$ cat src/rtl/i2c_arb_pkg.sv
// Shared types and widths for the I2C master arbiter and its round-robin picker.
package i2c_arb_pkg;

    localparam int I2C_DATA_W = 256;
    localparam int I2C_ADDR_W = 8;

    typedef enum logic [1:0] {
        ST_IDLE  = 2'd0,
        ST_WAIT  = 2'd1,
        ST_RETRY = 2'd2,
        ST_RESP  = 2'd3
    } arb_state_t;

    typedef struct packed {
        logic                  rw;
        logic [I2C_ADDR_W-1:0] addr;
        logic [I2C_ADDR_W-1:0] port_f;
        logic [I2C_ADDR_W-1:0] port_s;
        logic [I2C_DATA_W-1:0] data;
    } i2c_desc_t;

endpackage

$ cat src/rtl/i2c_master_arbiter_picker.sv
// i2c_rr_picker: combinational round-robin winner, searching upward from i_ptr+1 with wrap.
module i2c_rr_picker
    import i2c_arb_pkg::*;
#(
    parameter int NREQ  = 4,
    parameter int IDX_W = 2
) (
    input  logic [NREQ-1:0]  i_req,
    input  logic [IDX_W-1:0] i_ptr,
    output logic [NREQ-1:0]  o_grant,
    output logic [IDX_W-1:0] o_idx,
    output logic             o_any
);

    logic [IDX_W-1:0] w_cand;

    always_comb begin
        o_grant = '0;
        o_idx   = '0;
        o_any   = 1'b0;
        w_cand  = '0;
        for (int k = 1; k <= NREQ; k++) begin
            w_cand = IDX_W'((int'(i_ptr) + k) % NREQ);
            if (!o_any && i_req[w_cand]) begin
                o_any           = 1'b1;
                o_grant[w_cand] = 1'b1;
                o_idx           = w_cand;
            end
        end
    end

endmodule

$ cat src/rtl/i2c_master_arbiter.sv
// Round-robin arbiter sharing one i2c_master between NREQ requesters.
// Define I2C_ARB_RETRY_EN to relaunch up to MAX_RETRY times after a master error.
module i2c_master_arbiter
    import i2c_arb_pkg::*;
#(
    parameter int NREQ      = 4,
    parameter int TIMEOUT   = 100000,
    parameter int MAX_RETRY = 2
) (
    input  logic                       i_clk,
    input  logic                       i_reset,
    input  logic [NREQ-1:0]            i_req_valid,
    input  logic [NREQ-1:0]            i_req_rw,
    input  logic [I2C_ADDR_W*NREQ-1:0] i_req_addr,
    input  logic [I2C_ADDR_W*NREQ-1:0] i_req_port_f,
    input  logic [I2C_ADDR_W*NREQ-1:0] i_req_port_s,
    input  logic [I2C_DATA_W*NREQ-1:0] i_req_data,
    output logic [NREQ-1:0]            o_req_ack,
    output logic                       o_resp_valid,
    output logic [$clog2(NREQ)-1:0]    o_resp_id,
    output logic                       o_resp_err,
    output logic                       o_resp_timeout,
    output logic [I2C_DATA_W-1:0]      o_resp_data,
    output logic                       o_busy,
    output logic                       o_m_enable,
    output logic                       o_m_rw,
    output logic [I2C_ADDR_W-1:0]      o_m_addr,
    output logic [I2C_ADDR_W-1:0]      o_m_port_addr_f,
    output logic [I2C_ADDR_W-1:0]      o_m_port_addr_s,
    output logic [I2C_DATA_W-1:0]      o_m_data_in,
    input  logic                       i_m_done,
    input  logic                       i_m_err,
    input  logic [I2C_DATA_W-1:0]      i_m_data_out
);

    localparam int               IDX_W    = $clog2(NREQ);
    localparam int               CNT_W    = $clog2(TIMEOUT + 1);
    localparam logic [CNT_W-1:0] CNT_LAST = CNT_W'(TIMEOUT - 1);
    localparam logic [IDX_W-1:0] PTR_RST  = IDX_W'(NREQ - 1);

    arb_state_t             r_state, w_state;
    logic [IDX_W-1:0]       r_rr_ptr, w_rr_ptr;
    i2c_desc_t              r_desc, w_desc;
    logic                   r_m_enable, w_m_enable;
    logic [CNT_W-1:0]       r_cnt, w_cnt;
    logic [NREQ-1:0]        r_req_ack, w_req_ack;
    logic                   r_resp_valid, w_resp_valid;
    logic [IDX_W-1:0]       r_resp_id, w_resp_id;
    logic                   r_resp_err, w_resp_err;
    logic                   r_resp_timeout, w_resp_timeout;
    logic [I2C_DATA_W-1:0]  r_resp_data, w_resp_data;

    logic [NREQ-1:0]        w_grant_oh;
    logic [IDX_W-1:0]       w_grant_idx;
    logic                   w_any;
    logic                   w_retry_ok;

`ifdef I2C_ARB_RETRY_EN
    localparam int          RETRY_W = $clog2(MAX_RETRY + 2);
    logic [RETRY_W-1:0]     r_retry, w_retry;
    assign w_retry_ok = (r_retry < RETRY_W'(MAX_RETRY));
`else
    // Retries compiled out: every master error is reported immediately.
    assign w_retry_ok = (MAX_RETRY < 0);
`endif

    i2c_rr_picker #(
        .NREQ  (NREQ),
        .IDX_W (IDX_W)
    ) u_picker (
        .i_req   (i_req_valid),
        .i_ptr   (r_rr_ptr),
        .o_grant (w_grant_oh),
        .o_idx   (w_grant_idx),
        .o_any   (w_any)
    );

    always_comb begin
        w_state        = r_state;
        w_rr_ptr       = r_rr_ptr;
        w_desc         = r_desc;
        w_m_enable     = r_m_enable;
        w_cnt          = r_cnt;
        w_req_ack      = '0;
        w_resp_valid   = 1'b0;
        w_resp_id      = '0;
        w_resp_err     = 1'b0;
        w_resp_timeout = 1'b0;
        w_resp_data    = '0;
`ifdef I2C_ARB_RETRY_EN
        w_retry        = r_retry;
`endif
        case (r_state)
            ST_IDLE: begin
                if (w_any) begin
                    w_desc.rw     = i_req_rw[w_grant_idx];
                    w_desc.addr   = i_req_addr[int'(w_grant_idx)*I2C_ADDR_W +: I2C_ADDR_W];
                    w_desc.port_f = i_req_port_f[int'(w_grant_idx)*I2C_ADDR_W +: I2C_ADDR_W];
                    w_desc.port_s = i_req_port_s[int'(w_grant_idx)*I2C_ADDR_W +: I2C_ADDR_W];
                    w_desc.data   = i_req_data[int'(w_grant_idx)*I2C_DATA_W +: I2C_DATA_W];
                    w_req_ack     = w_grant_oh;
                    w_m_enable    = 1'b1;
                    w_cnt         = '0;
                    w_rr_ptr      = w_grant_idx;
                    w_state       = ST_WAIT;
`ifdef I2C_ARB_RETRY_EN
                    w_retry       = '0;
`endif
                end
            end
            ST_WAIT: begin
                // Error wins over done when both arrive together.
                if (i_m_err) begin
                    w_m_enable = 1'b0;
                    if (w_retry_ok) begin
                        w_state = ST_RETRY;
                    end else begin
                        w_state      = ST_RESP;
                        w_resp_valid = 1'b1;
                        w_resp_id    = r_rr_ptr;
                        w_resp_err   = 1'b1;
                    end
                end else if (i_m_done) begin
                    w_m_enable   = 1'b0;
                    w_state      = ST_RESP;
                    w_resp_valid = 1'b1;
                    w_resp_id    = r_rr_ptr;
                    w_resp_data  = r_desc.rw ? i_m_data_out : '0;
                end else if (r_cnt == CNT_LAST) begin
                    w_m_enable     = 1'b0;
                    w_state        = ST_RESP;
                    w_resp_valid   = 1'b1;
                    w_resp_id      = r_rr_ptr;
                    w_resp_err     = 1'b1;
                    w_resp_timeout = 1'b1;
                end else if (r_cnt != '1) begin
                    w_cnt = r_cnt + 1'b1;
                end
            end
`ifdef I2C_ARB_RETRY_EN
            ST_RETRY: begin
                w_retry    = r_retry + 1'b1;
                w_cnt      = '0;
                w_m_enable = 1'b1;
                w_state    = ST_WAIT;
            end
`endif
            ST_RESP: w_state = ST_IDLE;
            default: w_state = ST_IDLE;
        endcase
    end

    always_ff @(posedge i_clk) begin
        if (i_reset) begin
            r_state        <= ST_IDLE;
            r_rr_ptr       <= PTR_RST;
            r_desc         <= '0;
            r_m_enable     <= 1'b0;
            r_cnt          <= '0;
            r_req_ack      <= '0;
            r_resp_valid   <= 1'b0;
            r_resp_id      <= '0;
            r_resp_err     <= 1'b0;
            r_resp_timeout <= 1'b0;
            r_resp_data    <= '0;
`ifdef I2C_ARB_RETRY_EN
            r_retry        <= '0;
`endif
        end else begin
            r_state        <= w_state;
            r_rr_ptr       <= w_rr_ptr;
            r_desc         <= w_desc;
            r_m_enable     <= w_m_enable;
            r_cnt          <= w_cnt;
            r_req_ack      <= w_req_ack;
            r_resp_valid   <= w_resp_valid;
            r_resp_id      <= w_resp_id;
            r_resp_err     <= w_resp_err;
            r_resp_timeout <= w_resp_timeout;
            r_resp_data    <= w_resp_data;
`ifdef I2C_ARB_RETRY_EN
            r_retry        <= w_retry;
`endif
        end
    end

    assign o_req_ack       = r_req_ack;
    assign o_resp_valid    = r_resp_valid;
    assign o_resp_id       = r_resp_id;
    assign o_resp_err      = r_resp_err;
    assign o_resp_timeout  = r_resp_timeout;
    assign o_resp_data     = r_resp_data;
    assign o_busy          = (r_state != ST_IDLE);
    assign o_m_enable      = r_m_enable;
    assign o_m_rw          = r_desc.rw;
    assign o_m_addr        = r_desc.addr;
    assign o_m_port_addr_f = r_desc.port_f;
    assign o_m_port_addr_s = r_desc.port_s;
    assign o_m_data_in     = r_desc.data;

endmodule

$ cat config.mk
export PLATFORM = ihp-sg13g2
export DESIGN_NAME = i2c_master_arbiter
export DESIGN_NICKNAME = d
export VERILOG_FILES = /design/src/rtl/i2c_arb_pkg.sv /design/src/rtl/i2c_master_arbiter_picker.sv /design/src/rtl/i2c_master_arbiter.sv
export SDC_FILE = /design/constraint.sdc
export NUM_CORES = 1
export LEC_CHECK = 0
export ABC_AREA = 1
export ABC_CLOCK_PERIOD_IN_PS = 4200
export BUFFER_PORTS_ARGS = -buffer_cell sg13g2_buf_1
export CORE_AREA = 25 25 630 633
export DETAILED_ROUTE_END_ITERATION = 7
export DIE_AREA = 0 0 655 658
export GPL_TIMING_DRIVEN = 0
export PLACE_DENSITY = 0.36
export SLEW_MARGIN = 20
export SYNTH_ARGS = -nofsm -noshare
export SYNTH_HDL_FRONTEND = slang
export SYNTH_HIERARCHICAL = 1
export SYNTH_SLANG_ARGS = --single-unit
$ cat constraint.sdc
create_clock -name i_clk -period 4.2 [get_ports i_clk]
set_clock_uncertainty 0.1 [all_clocks]
set_input_delay 0.42 -clock i_clk [delete_from_list [all_inputs] [get_ports i_clk]]
set_output_delay 0.42 -clock i_clk [all_outputs]
set_load 0.03 [all_outputs]
==> flow_summary.toml, run 1 <==
[placed_design]
placedInstanceArea_um2 = 71800
hpwl_mm = 374
gp_congestion = 0.684
place_inst = 5853
io_buffers = 1934

[synth]
synth_common_cells = "603 x nand2_1, 582 x a21oi_1, 568 x dfrbpq_1"
ys_seq_area_share_pct = 54.0
synthCells = 3067
synth_top_area_share_pct = 54.0
netlist_area_um2 = 51500
synth_area_leaders = "dfrbpq_1 54%, a21oi_1 10%, nand2_1 8.5%, a221oi_1 7.8%, a21o_1 6.9%"
synth_top_flop_cell = "dfrbpq_1"
ys_warn_count = 4
ys_ff_latch = 568
avgSynthCellArea_um2 = 16.8
synth.most_common_cell = "nand2_1"
yosysTopAreaCell = "dfrbpq_1"
netlist-cell-type-count = 30

[floorplanning]
dieArea_um2 = 431000
core.rowCount = 160
ios = 1936
die_w_um = 655
coreArea_um2 = 365000
start_util_pct = 14.1
fp.dieH_um = 658
taps = 0

[cts]
cts_tree = "built"
cts.htree.levels = 4
cts-root-buf = "buf_16"
clock_path_buffers = 3
numCtsBuffers = 89
cts_setup_buffers = 0
clk_pin_slew_ns = 0.03
clock_latency_ns = 0.38
clock_sinks = 568

[drt]
metal3_length_mm = 187
via_per_inst = 6.03
drt-initial-drc-count = 3203
wl_metal2_mm = 204
ant_nets = 0
dr_total_vias = 37300
firstDrtPassIters = 5
drc_errors = 0
wl_per_cell_um = 66.4
wl_mm = 411
route.metal4.wl_mm = 18.4

[timing]
period_needed_ns = 3.75
fin_crit_sh_pct = 89.4
rsz0062_at_grt = "false"
hold_viol = 0
hold_slack_ns = 0.140
max_freq_mhz = 266
max-slew-margin-rel_pct = 64.5
fanout_violations = 3
maxSlewViolCount = 0
finalSetupViolations = 0
worst_pin_slew_ns = 0.891

[cells_and_area]
drive_above_1_share_pct = 3.10
area_growth_pct = 55.8
finalInstanceArea_um2 = 80300
nets = 7572
fin_util_pct = 22.0
stdcell_count = 6197

[global_route]
grt-ovfl-total = 0
grt_pass1_vias = 37600
grt_util_metal3_pct = 19.4
metal2_usage_pct = 27.7
use_metal4_pct = 0.785
gr-usage-all-layers_pct = 11.8
busiest_layer = "Metal2"
grt_start_max_net_pins = 17
grt_pass1_wl_mm = 497
antenna_found_initial = 103

[worst_setup_path]
required_ns = 4.34
reg2reg_from = "r_rr_ptr[0]$_SDFFE_PP1P_"
ff2ff_path_depth = 16
worst_setup_path_end_kind = "flip-flop"
path_max_fanout = 8
r2r_end = "o_m_data_in[203]$_SDFFE_PP0P_"
path_class = "flip-flop to flip-flop"
start_kind = "flip-flop"
arrival_ns = 3.90
r2r_setup_slack_ns = 0.45

[power]
ir_worst_vdd_mv = 11.1
power_leakage_nw = 18100
power_mw = 27.4
p_per_area_nw_per_um2 = 342

[min_path]
holdCritStartpoint = "i_m_data_out[158]"
min_path_type = "input pin to flip-flop"
min_to = "o_resp_data[158]$_SDFF_PP0_"
holdPathStages = 2

[outcome]
violations = "fanout limit"
status = "finished, violations left"

[flow_run]
maxCapViolations = 0
-- cells by family after synthesis --
| family | count (synthesis) | synth area share [%] |
|---|---|---|
| AOI/OAI and AO/OA | 1155 | 25.3 |
| and+or+nand+nor | 998 | 15.6 |
| other | 1 | 0.0141 |
| DFF | 568 | 54.0 |
| buffers and inverters | 345 | 5.14 |
-- routing by layer --
metal   vias up  share of wire [%]
Metal2    18400                 50
Metal1    17000                  -
Metal4      177                4.5
Metal3     1732                 45
Metal5        -               0.41
-- placed cells by master, fill, tap and decap left out --
| master | Yosys | final |
|---|---|---|
| inv_2 | 2 | 4 |
| a22oi_1 | 3 | 3 |
| buf_2 | 3 | 29 |
| nor2b_2 | 1 | 1 |
| a221oi_1 | 277 | 277 |
| nand4_1 | 4 | 4 |
| nand2_1 | 603 | 603 |
| dfrbpq_1 | 568 | 568 |
| a21oi_2 | 4 | 6 |
| antennanp | 0 | 5 |
| nand3_1 | 44 | 44 |
| a21oi_1 | 582 | 580 |
| buf_8 | 6 | 7 |
| nand2b_2 | 1 | 1 |
| nor3_1 | 11 | 11 |
| nor4_1 | 2 | 2 |
| nor2_1 | 17 | 16 |
| nand2b_1 | 18 | 18 |
| o21ai_1 | 8 | 8 |
| buf_16 | 2 | 100 |
| nor2_2 | 10 | 11 |
| tiehi | 1 | 568 |
| nor2b_1 | 266 | 266 |
| buf_1 | 285 | 2471 |
| nor3_2 | 4 | 4 |
| inv_4 | 3 | 3 |
| dlygate4sd3_1 | 0 | 240 |
| inv_1 | 40 | 39 |
| buf_4 | 4 | 10 |
| and2_1 | 1 | 1 |
| nand2_2 | 16 | 16 |
| a21o_1 | 281 | 281 |
-- area by class of cell --
| type | instances | area (um2) |
|---|---|---|
| buffer | 300 | 2420 |
| sequential | 568 | 27800 |
| antenna | 5 | 27.2 |
| timing repair buffer | 2459 | 20100 |
| inverter | 45 | 267 |
| clock inverter | 1 | 7.26 |
| clock buffer | 98 | 4450 |
| tie | 568 | 4120 |
| multi-input combinational | 2153 | 21100 |
| fill | 26300 | 285000 |
-- worst max path at each step --
stage | startpoint | endpoint | slack (ns)
after global routing | r_rr_ptr[0]$_SDFFE_PP1P_ | o_m_data_in[203]$_SDFFE_PP0P_ | 0.006
after global placement | i_req_valid[1] | o_m_data_in[222]$_SDFFE_PP0P_ | -0.25
final | r_rr_ptr[0]$_SDFFE_PP1P_ | o_m_data_in[203]$_SDFFE_PP0P_ | 0.45
after CTS | r_rr_ptr[0]$_SDFFE_PP1P_ | o_m_data_in[203]$_SDFFE_PP0P_ | 0.02
after floorplan | i_req_valid[2] | o_m_data_in[177]$_SDFFE_PP0P_ | 2.33
after detailed placement | r_rr_ptr[0]$_SDFFE_PP1P_ | o_m_data_in[222]$_SDFFE_PP0P_ | -1.01
-- metrics by stage --
step                      setup TNS (ns)  worst slack (ns)
final                                  0             0.446
after global placement             -2.27            -0.249
after detailed placement          -26.17             -1.01
after CTS                              0            0.0187
after global routing                   0           0.00564
after floorplan                        0              2.33
-- critical path, cell delays in order, from the launching register on --
cell	delay (ns)
dfrbpq_1	0.28
buf_16	0.12
buf_1	0.20
nand2_2	0.13
nand2_2	0.07
nor2_1	0.05
nor2_2	0.14
a21oi_1	0.11
a21oi_2	0.19
buf_2	0.23
buf_1	0.26
buf_2	0.34
buf_1	0.27
buf_2	0.26
a21oi_1	0.11
a221oi_1	0.57
a21o_1	0.19
-- power breakdown --
part           internal, mW  switching (mW)  total [mW]
Sequential             8.63           0.277        8.90
Clock                  3.39            1.94        5.35
Combinational          3.41            9.78        13.2
-- repair_timing --
| action | CTS | global route |
|---|---|---|
| endpoints found under the hold margin | 205 | 36 |
| pin swaps | 4 | 3 |
| endpoints found under the setup margin | 84 | 38 |
| gates resized for setup | 28 | 17 |
| hold buffers | 205 | 35 |
-- state kept, by name (all words and copies together) (netlist names), 2 cells and up --
register         count
r_cnt               17
o_resp_data        256
o_resp_id            2
r_rr_ptr             2
o_m_addr             8
o_req_ack            4
o_m_port_addr_f      8
r_state              2
o_m_data_in        256
o_m_port_addr_s      8
(Power assumes the default switching activity.)
==> run 2, diff against run 1 <==
- PLACE_DENSITY: 0.36 -> unset
- PLACE_DENSITY_LB_ADDON: unset -> 0.25
==> run 2 against run 1 <==
- the flow still finishes with violations (fanout limit)
- sequential power is essentially flat
- combinational power is essentially flat
- cell count shrank 0.47%
- clock power is essentially flat
- via count grew 0.67%
- non-clock buffer count shrank 36
- clock-buffer cell count is the same
- critical endpoint is now o_m_data_in[204]$_SDFFE_PP0P_
- largest power group unchanged
- highest routed layer unchanged
==> flow_summary.toml, run 2 (synthesis gave the netlist of run 1 again) <==
[worst_setup_path]
reg2reg_from = "r_rr_ptr[0]$_SDFFE_PP1P_"
ff2ff_path_depth = 17
worst_setup_path_end_kind = "flip-flop"
cp-endpoint = "o_m_data_in[204]$_SDFFE_PP0P_"
crit_start = "r_rr_ptr[0]$_SDFFE_PP1P_"
cpPeakStageDelay_ns = 0.58
arrival_ns = 3.97
timing.critical_path.mode_cell = "buf_1"
required_ns = 4.34
r2r_setup_slack_ns = 0.36
path_class = "flip-flop to flip-flop"
crit_slowest_cell = "a221oi_1"
crit_chain = "inv_4 -> buf_1 -> nor2_2 -> nor2_2 -> nand2_2 -> nand2_2 -> nor2b_2 -> nand2_1 -> a21oi_2 -> buf_2 -> buf_1 -> buf_2 -> buf_1 -> buf_1 -> a21oi_2 -> a221oi_1 -> a21o_1"
start_kind = "flip-flop"
path_max_fanout = 8
r2r_end = "o_m_data_in[204]$_SDFFE_PP0P_"

[cells_and_area]
area_growth_pct = 54.8
fill_cells = 26300
nets = 7536
final_cell_mix = "2470 x buf_1, 601 x nand2_1, 580 x a21oi_1, 568 x dfrbpq_1, 568 x tiehi"
drive_above_1_share_pct = 3.13
register_area_um2 = 27800
final_common_cell = "buf_1"
multiInputGateArea_um2 = 21100

[power]
ir_worst_vdd_mv = 7.17
cellInternalPower_mw = 15.5
switching_share_pct = 43.8
power_leakage_nw = 18100
p_per_area_nw_per_um2 = 345
seqPwrFrac_pct = 32.3
power_mw = 27.6
comb_power_share_pct = 48.2
p_switching_mw = 12.1
clkPwrFrac_pct = 19.5

[min_path]
min_path_type = "input pin to flip-flop"

[global_route]
grt_pass1_wl_mm = 498
grt_start_max_net_pins = 17
grt_pass1_vias = 37400
grt-ovfl-total = 0
antenna_found_initial = 109
gr-usage-all-layers_pct = 11.8

[drt]
ant_nets = 0
via_per_inst = 6.10
wl_mm = 413
drc_errors = 0
wl_per_cell_um = 66.9
drt-initial-drc-count = 3512
dr_total_vias = 37600
firstDrtPassIters = 5

[floorplanning]
ios = 1936
coreArea_um2 = 365000
taps = 0
fp.dieH_um = 658
core.rowCount = 160
dieArea_um2 = 431000
start_util_pct = 14.1
die_w_um = 655

[cts]
cts-root-buf = "buf_16"
clock_sinks = 568
clock_path_buffers = 3
numCtsBuffers = 89
cts.htree.levels = 4
cts_tree = "built"
clock_latency_ns = 0.36
clk_pin_slew_ns = 0.03

[flow_run]
maxCapViolations = 0

[placed_design]
io_buffers = 1934
gp_congestion = 0.690
pre_cts_ws_ns = -1.26
hpwl_mm = 376

[timing]
maxSlewViolCount = 0
rsz0062_at_grt = "false"
finalSetupViolations = 0
hold_viol = 0
period_needed_ns = 3.84
max-slew-margin-rel_pct = 71.9
max_freq_mhz = 261
worst_pin_slew_ns = 0.704
fanout_violations = 2
fin_crit_sh_pct = 91.4
setup_slack_ns = 0.362

[outcome]
violations = "fanout limit"
status = "finished, violations left"
[run 2: changes by cell type in the layout (fill, tap and decap cells not counted), sizes merged]
cell and delta:
inv +1, dlygate4sd3 -36, antennanp +6
[run 2: how the worst min path moves through the flow]
stage	startpoint	to	slack [ns]	cells past startpoint
detailed placement	o_m_port_addr_f[7]$_SDFFE_PP0P_	o_m_port_addr_f[7]$_SDFFE_PP0P_	0.18	2
finish	i_m_data_out[229]	o_resp_data[229]$_SDFF_PP0_	0.14	2
global route	i_m_data_out[7]	o_resp_data[7]$_SDFF_PP0_	0.004	2
floorplan	r_cnt[2]$_SDFFE_PP0P_	r_cnt[2]$_SDFFE_PP0P_	0.19	2
CTS	i_m_data_out[102]	o_resp_data[102]$_SDFF_PP0_	0.000003	2
global placement	o_m_data_in[255]$_SDFFE_PP0P_	o_m_data_in[255]$_SDFFE_PP0P_	0.18	2
[run 2: power by group through the flow]
stage,clock network [mW],registers (mW),logic [mW]
3_3_place_gp,0,8.95,11.9
4_1_cts,5.39,8.91,13.4
5_1_grt,5.62,8.97,14.6
2_1_floorplan,0,9.63,5.14
6_report,5.38,8.91,13.3
3_5_place_dp,0,8.98,13.2
[run 2: critical path: cells and delay by family, from the launching register on]
kind	cells	cell delay, ns
buffers and inverters	7	1.56
AOI/OAI and AO/OA	4	1.21
and+or+nand+nor	6	0.54
DFF	1	0.29
[run 2: metrics by stage]
| stage | std cells | area (um2) | util, % | setup TNS (ns) | hold WS (ns) |
|---|---|---|---|---|---|
| floorplan | 3634 | 55700 | - | 0 | 0.187 |
| finish | 6168 | 79800 | 21.8 | 0 | 0.139 |
| detailed placement | 5853 | 71800 | 19.6 | -48.80 | 0.182 |
| CTS | 6155 | 79600 | 21.8 | 0 | 0.00000255 |
| global placement | 5568 | 69700 | 19.1 | -10.40 | 0.180 |
| global route | 6162 | 79800 | 21.8 | 0 | 0.00429 |
[run 2: final cells by class]
class / instances / area share (%)
sequential: 568 / 34.9
multi-input combinational: 2153 / 26.4
timing repair buffer: 2424 / 24.5
clock buffer: 98 / 5.57
tie: 568 / 5.17
buffer: 299 / 3.11
inverter: 45 / 0.334
antenna: 11 / 0.0750
clock inverter: 2 / 0.0136
[run 2: metal layers]
layer	track usage, %	vias up	share of wire, %	wire length, um
Metal2	28.0	18500	50	206000
Metal1	-	16900	-	-
Metal4	0.928	229	5.0	20600
Metal3	19.0	1910	44	183000
Metal5	0.207	-	0.82	3400
[run 2: timing repair]
item,4_1_cts,5_1_grt
pin swaps,5,5
setup endpoints to repair,107,22
gates resized for setup,38,15
setup buffers,0,1
hold endpoints to repair,202,2
hold buffers,202,2
gates cloned,0,0
==> run 3, diff against run 2 <==
- ABC_CLOCK_PERIOD_IN_PS: 4200 -> unset
- CELL_PAD_IN_SITES_DETAIL_PLACEMENT: unset -> 1
- CELL_PAD_IN_SITES_GLOBAL_PLACEMENT: unset -> 1
- CORE_AREA: 25 25 630 633 -> 25 25 634 637
- DIE_AREA: 0 0 655 658 -> 0 0 659 662
==> run 3 against run 2 <==
- the run still ends with fanout limit unresolved
- final area shrank 0.14%
- via count down 2.9%
- combinational power is essentially flat
- cell count is 0.13% higher
- sequential power about the same
- largest cell class unchanged
==> flow_summary.toml, run 3 (synthesis gave the netlist of run 1 again) <==
[floorplanning]
start_util_pct = 13.9
taps = 0
core.rowCount = 161
coreArea_um2 = 370000
dieArea_um2 = 436000
die_w_um = 659
fp.dieH_um = 662
ios = 1936

[global_route]
gr-usage-all-layers_pct = 11.7
grt_pass1_vias = 38100
grt_start_max_net_pins = 17
grt-ovfl-total = 0
grt_pass1_wl_mm = 502
antenna_found_initial = 101

[cts]
clock_path_buffers = 3
cts_setup_buffers = 0
clock_sinks = 568
clk_pin_slew_ns = 0.03
cts_tree = "built"
cts-root-buf = "buf_16"
clock_latency_ns = 0.39
cts.htree.levels = 4
numCtsBuffers = 89

[timing]
hold_viol = 0
period_needed_ns = 3.83
fanout_violations = 3
fin_crit_sh_pct = 91.1
finalSetupViolations = 0
max_freq_mhz = 261
maxSlewViolCount = 0
setup_slack_ns = 0.374
worst_pin_slew_ns = 0.951
rsz0062_at_grt = "false"
max-slew-margin-rel_pct = 62.1

[flow_run]
maxCapViolations = 0

[drt]
drt-initial-drc-count = 2638
wl_metal2_mm = 212
drc_errors = 0
wl_per_cell_um = 66.7
ant_nets = 0
wl_mm = 412
dr_total_vias = 36500
metal3_length_mm = 186
firstDrtPassIters = 5
route.metal4.wl_mm = 12.2
via_per_inst = 5.91
dr.max_layer_used = "Metal5"

[power]
power_mw = 27.3
p_per_area_nw_per_um2 = 342
power_leakage_nw = 18000
ir_worst_vdd_mv = 9.84

[placed_design]
gp_congestion = 0.686
pre_cts_ws_ns = -0.522
hpwl_mm = 373
io_buffers = 1934

[worst_setup_path]
arrival_ns = 3.97
worst_setup_path_end_kind = "flip-flop"
start_kind = "flip-flop"
path_class = "flip-flop to flip-flop"
path_max_fanout = 8
required_ns = 4.34

[cells_and_area]
area_growth_pct = 54.6
nets = 7535
final_common_cell = "buf_1"
drive_above_1_share_pct = 2.92
final_cell_mix = "2480 x buf_1, 603 x nand2_1, 582 x a21oi_1, 568 x dfrbpq_1, 568 x tiehi"
fill_cells = 28100

[min_path]
min_path_type = "input pin to flip-flop"

[outcome]
status = "finished, violations left"
violations = "fanout limit"
run 3: cell count changes in the layout (fill, tap and decap cells not counted), sizes merged:
cell | before | now
antennanp | 11 | 18
inv | 47 | 49
dlygate4sd3 | 204 | 203
run 3: area by class of cell:
class                           instances  area (um2)  share of cell area [%]
Sequential cell                       568       27800                    34.9
Multi-Input combinational cell       2153       21100                    26.4
Clock buffer                           98        4420                    5.55
Inverter                               45         267                   0.335
Clock inverter                          4        23.6                  0.0296
Timing Repair Buffer                 2422       19500                    24.4
Buffer                                300        2400                    3.01
Antenna cell                           18        98.0                   0.123
Tie cell                              568        4120                    5.17
run 3: metrics by stage:
stage | area (um2) | hold WS (ns) | TNS [ns] | instances | utilization [%]
after floorplan | 55700 | 0.187 | 0 | 3634 | -
after global placement | 69700 | 0.180 | -0.113 | 5568 | 18.8
after detailed placement | 71800 | 0.185 | -11.76 | 5853 | 19.4
after CTS | 79500 | 0.000322 | 0 | 6158 | 21.5
after global routing | 79700 | 0.00819 | 0 | 6172 | 21.5
final | 79700 | 0.123 | 0 | 6176 | 21.5
run 3: path summary, 6_finish.rpt:
path                                                from                            end  slack (ns)  depth (start not counted)
worst max-delay path            r_rr_ptr[0]$_SDFFE_PP1P_  o_m_data_in[163]$_SDFFE_PP0P_        0.37                         19
worst min register to register  o_m_addr[7]$_SDFFE_PP0P_       o_m_addr[7]$_SDFFE_PP0P_        0.19                          2
worst max register to register  r_rr_ptr[0]$_SDFFE_PP1P_  o_m_data_in[163]$_SDFFE_PP0P_        0.37                         19
worst min-delay path                   i_m_data_out[100]    o_resp_data[100]$_SDFF_PP0_        0.12                          2
run 3: repair_timing:
action | 4_1_cts | 5_1_grt
pin swaps | 1 | 3
endpoints found under the hold margin | 203 | 0
resized for setup | 14 | 14
hold buffers | 203 | 0
setup endpoints to repair | 66 | 42
run 3: worst max-delay path: stages, from the launching register on:
cell and delay, ns:
dfrbpq_1 0.26, buf_16 0.11, buf_1 0.20, nor2_2 0.09, nor2_2 0.09, nand2_1 0.09, nand2_1 0.15, nand2b_1 0.11
nor2b_1 0.17, inv_4 0.05, buf_1 0.16, nor2_1 0.12, buf_2 0.17, inv_2 0.12, buf_2 0.21, buf_1 0.41
buf_1 0.21, buf_1 0.19, a221oi_1 0.48, a21o_1 0.19
run 3: layer usage:
layer / vias up / track usage (%)
Metal3: 1256 / 19.2
Metal2: 18100 / 27.9
Metal5: - / 0.0553
Metal1: 16900 / -
Metal4: 168 / 0.458
run 3: power breakdown:
part | total, mW | switching (mW) | internal (mW)
clock network | 5.36 | 1.96 | 3.38
logic | 13.0 | 9.63 | 3.35
registers | 8.91 | 0.283 | 8.63
total | 27.3 | 11.9 | 15.4
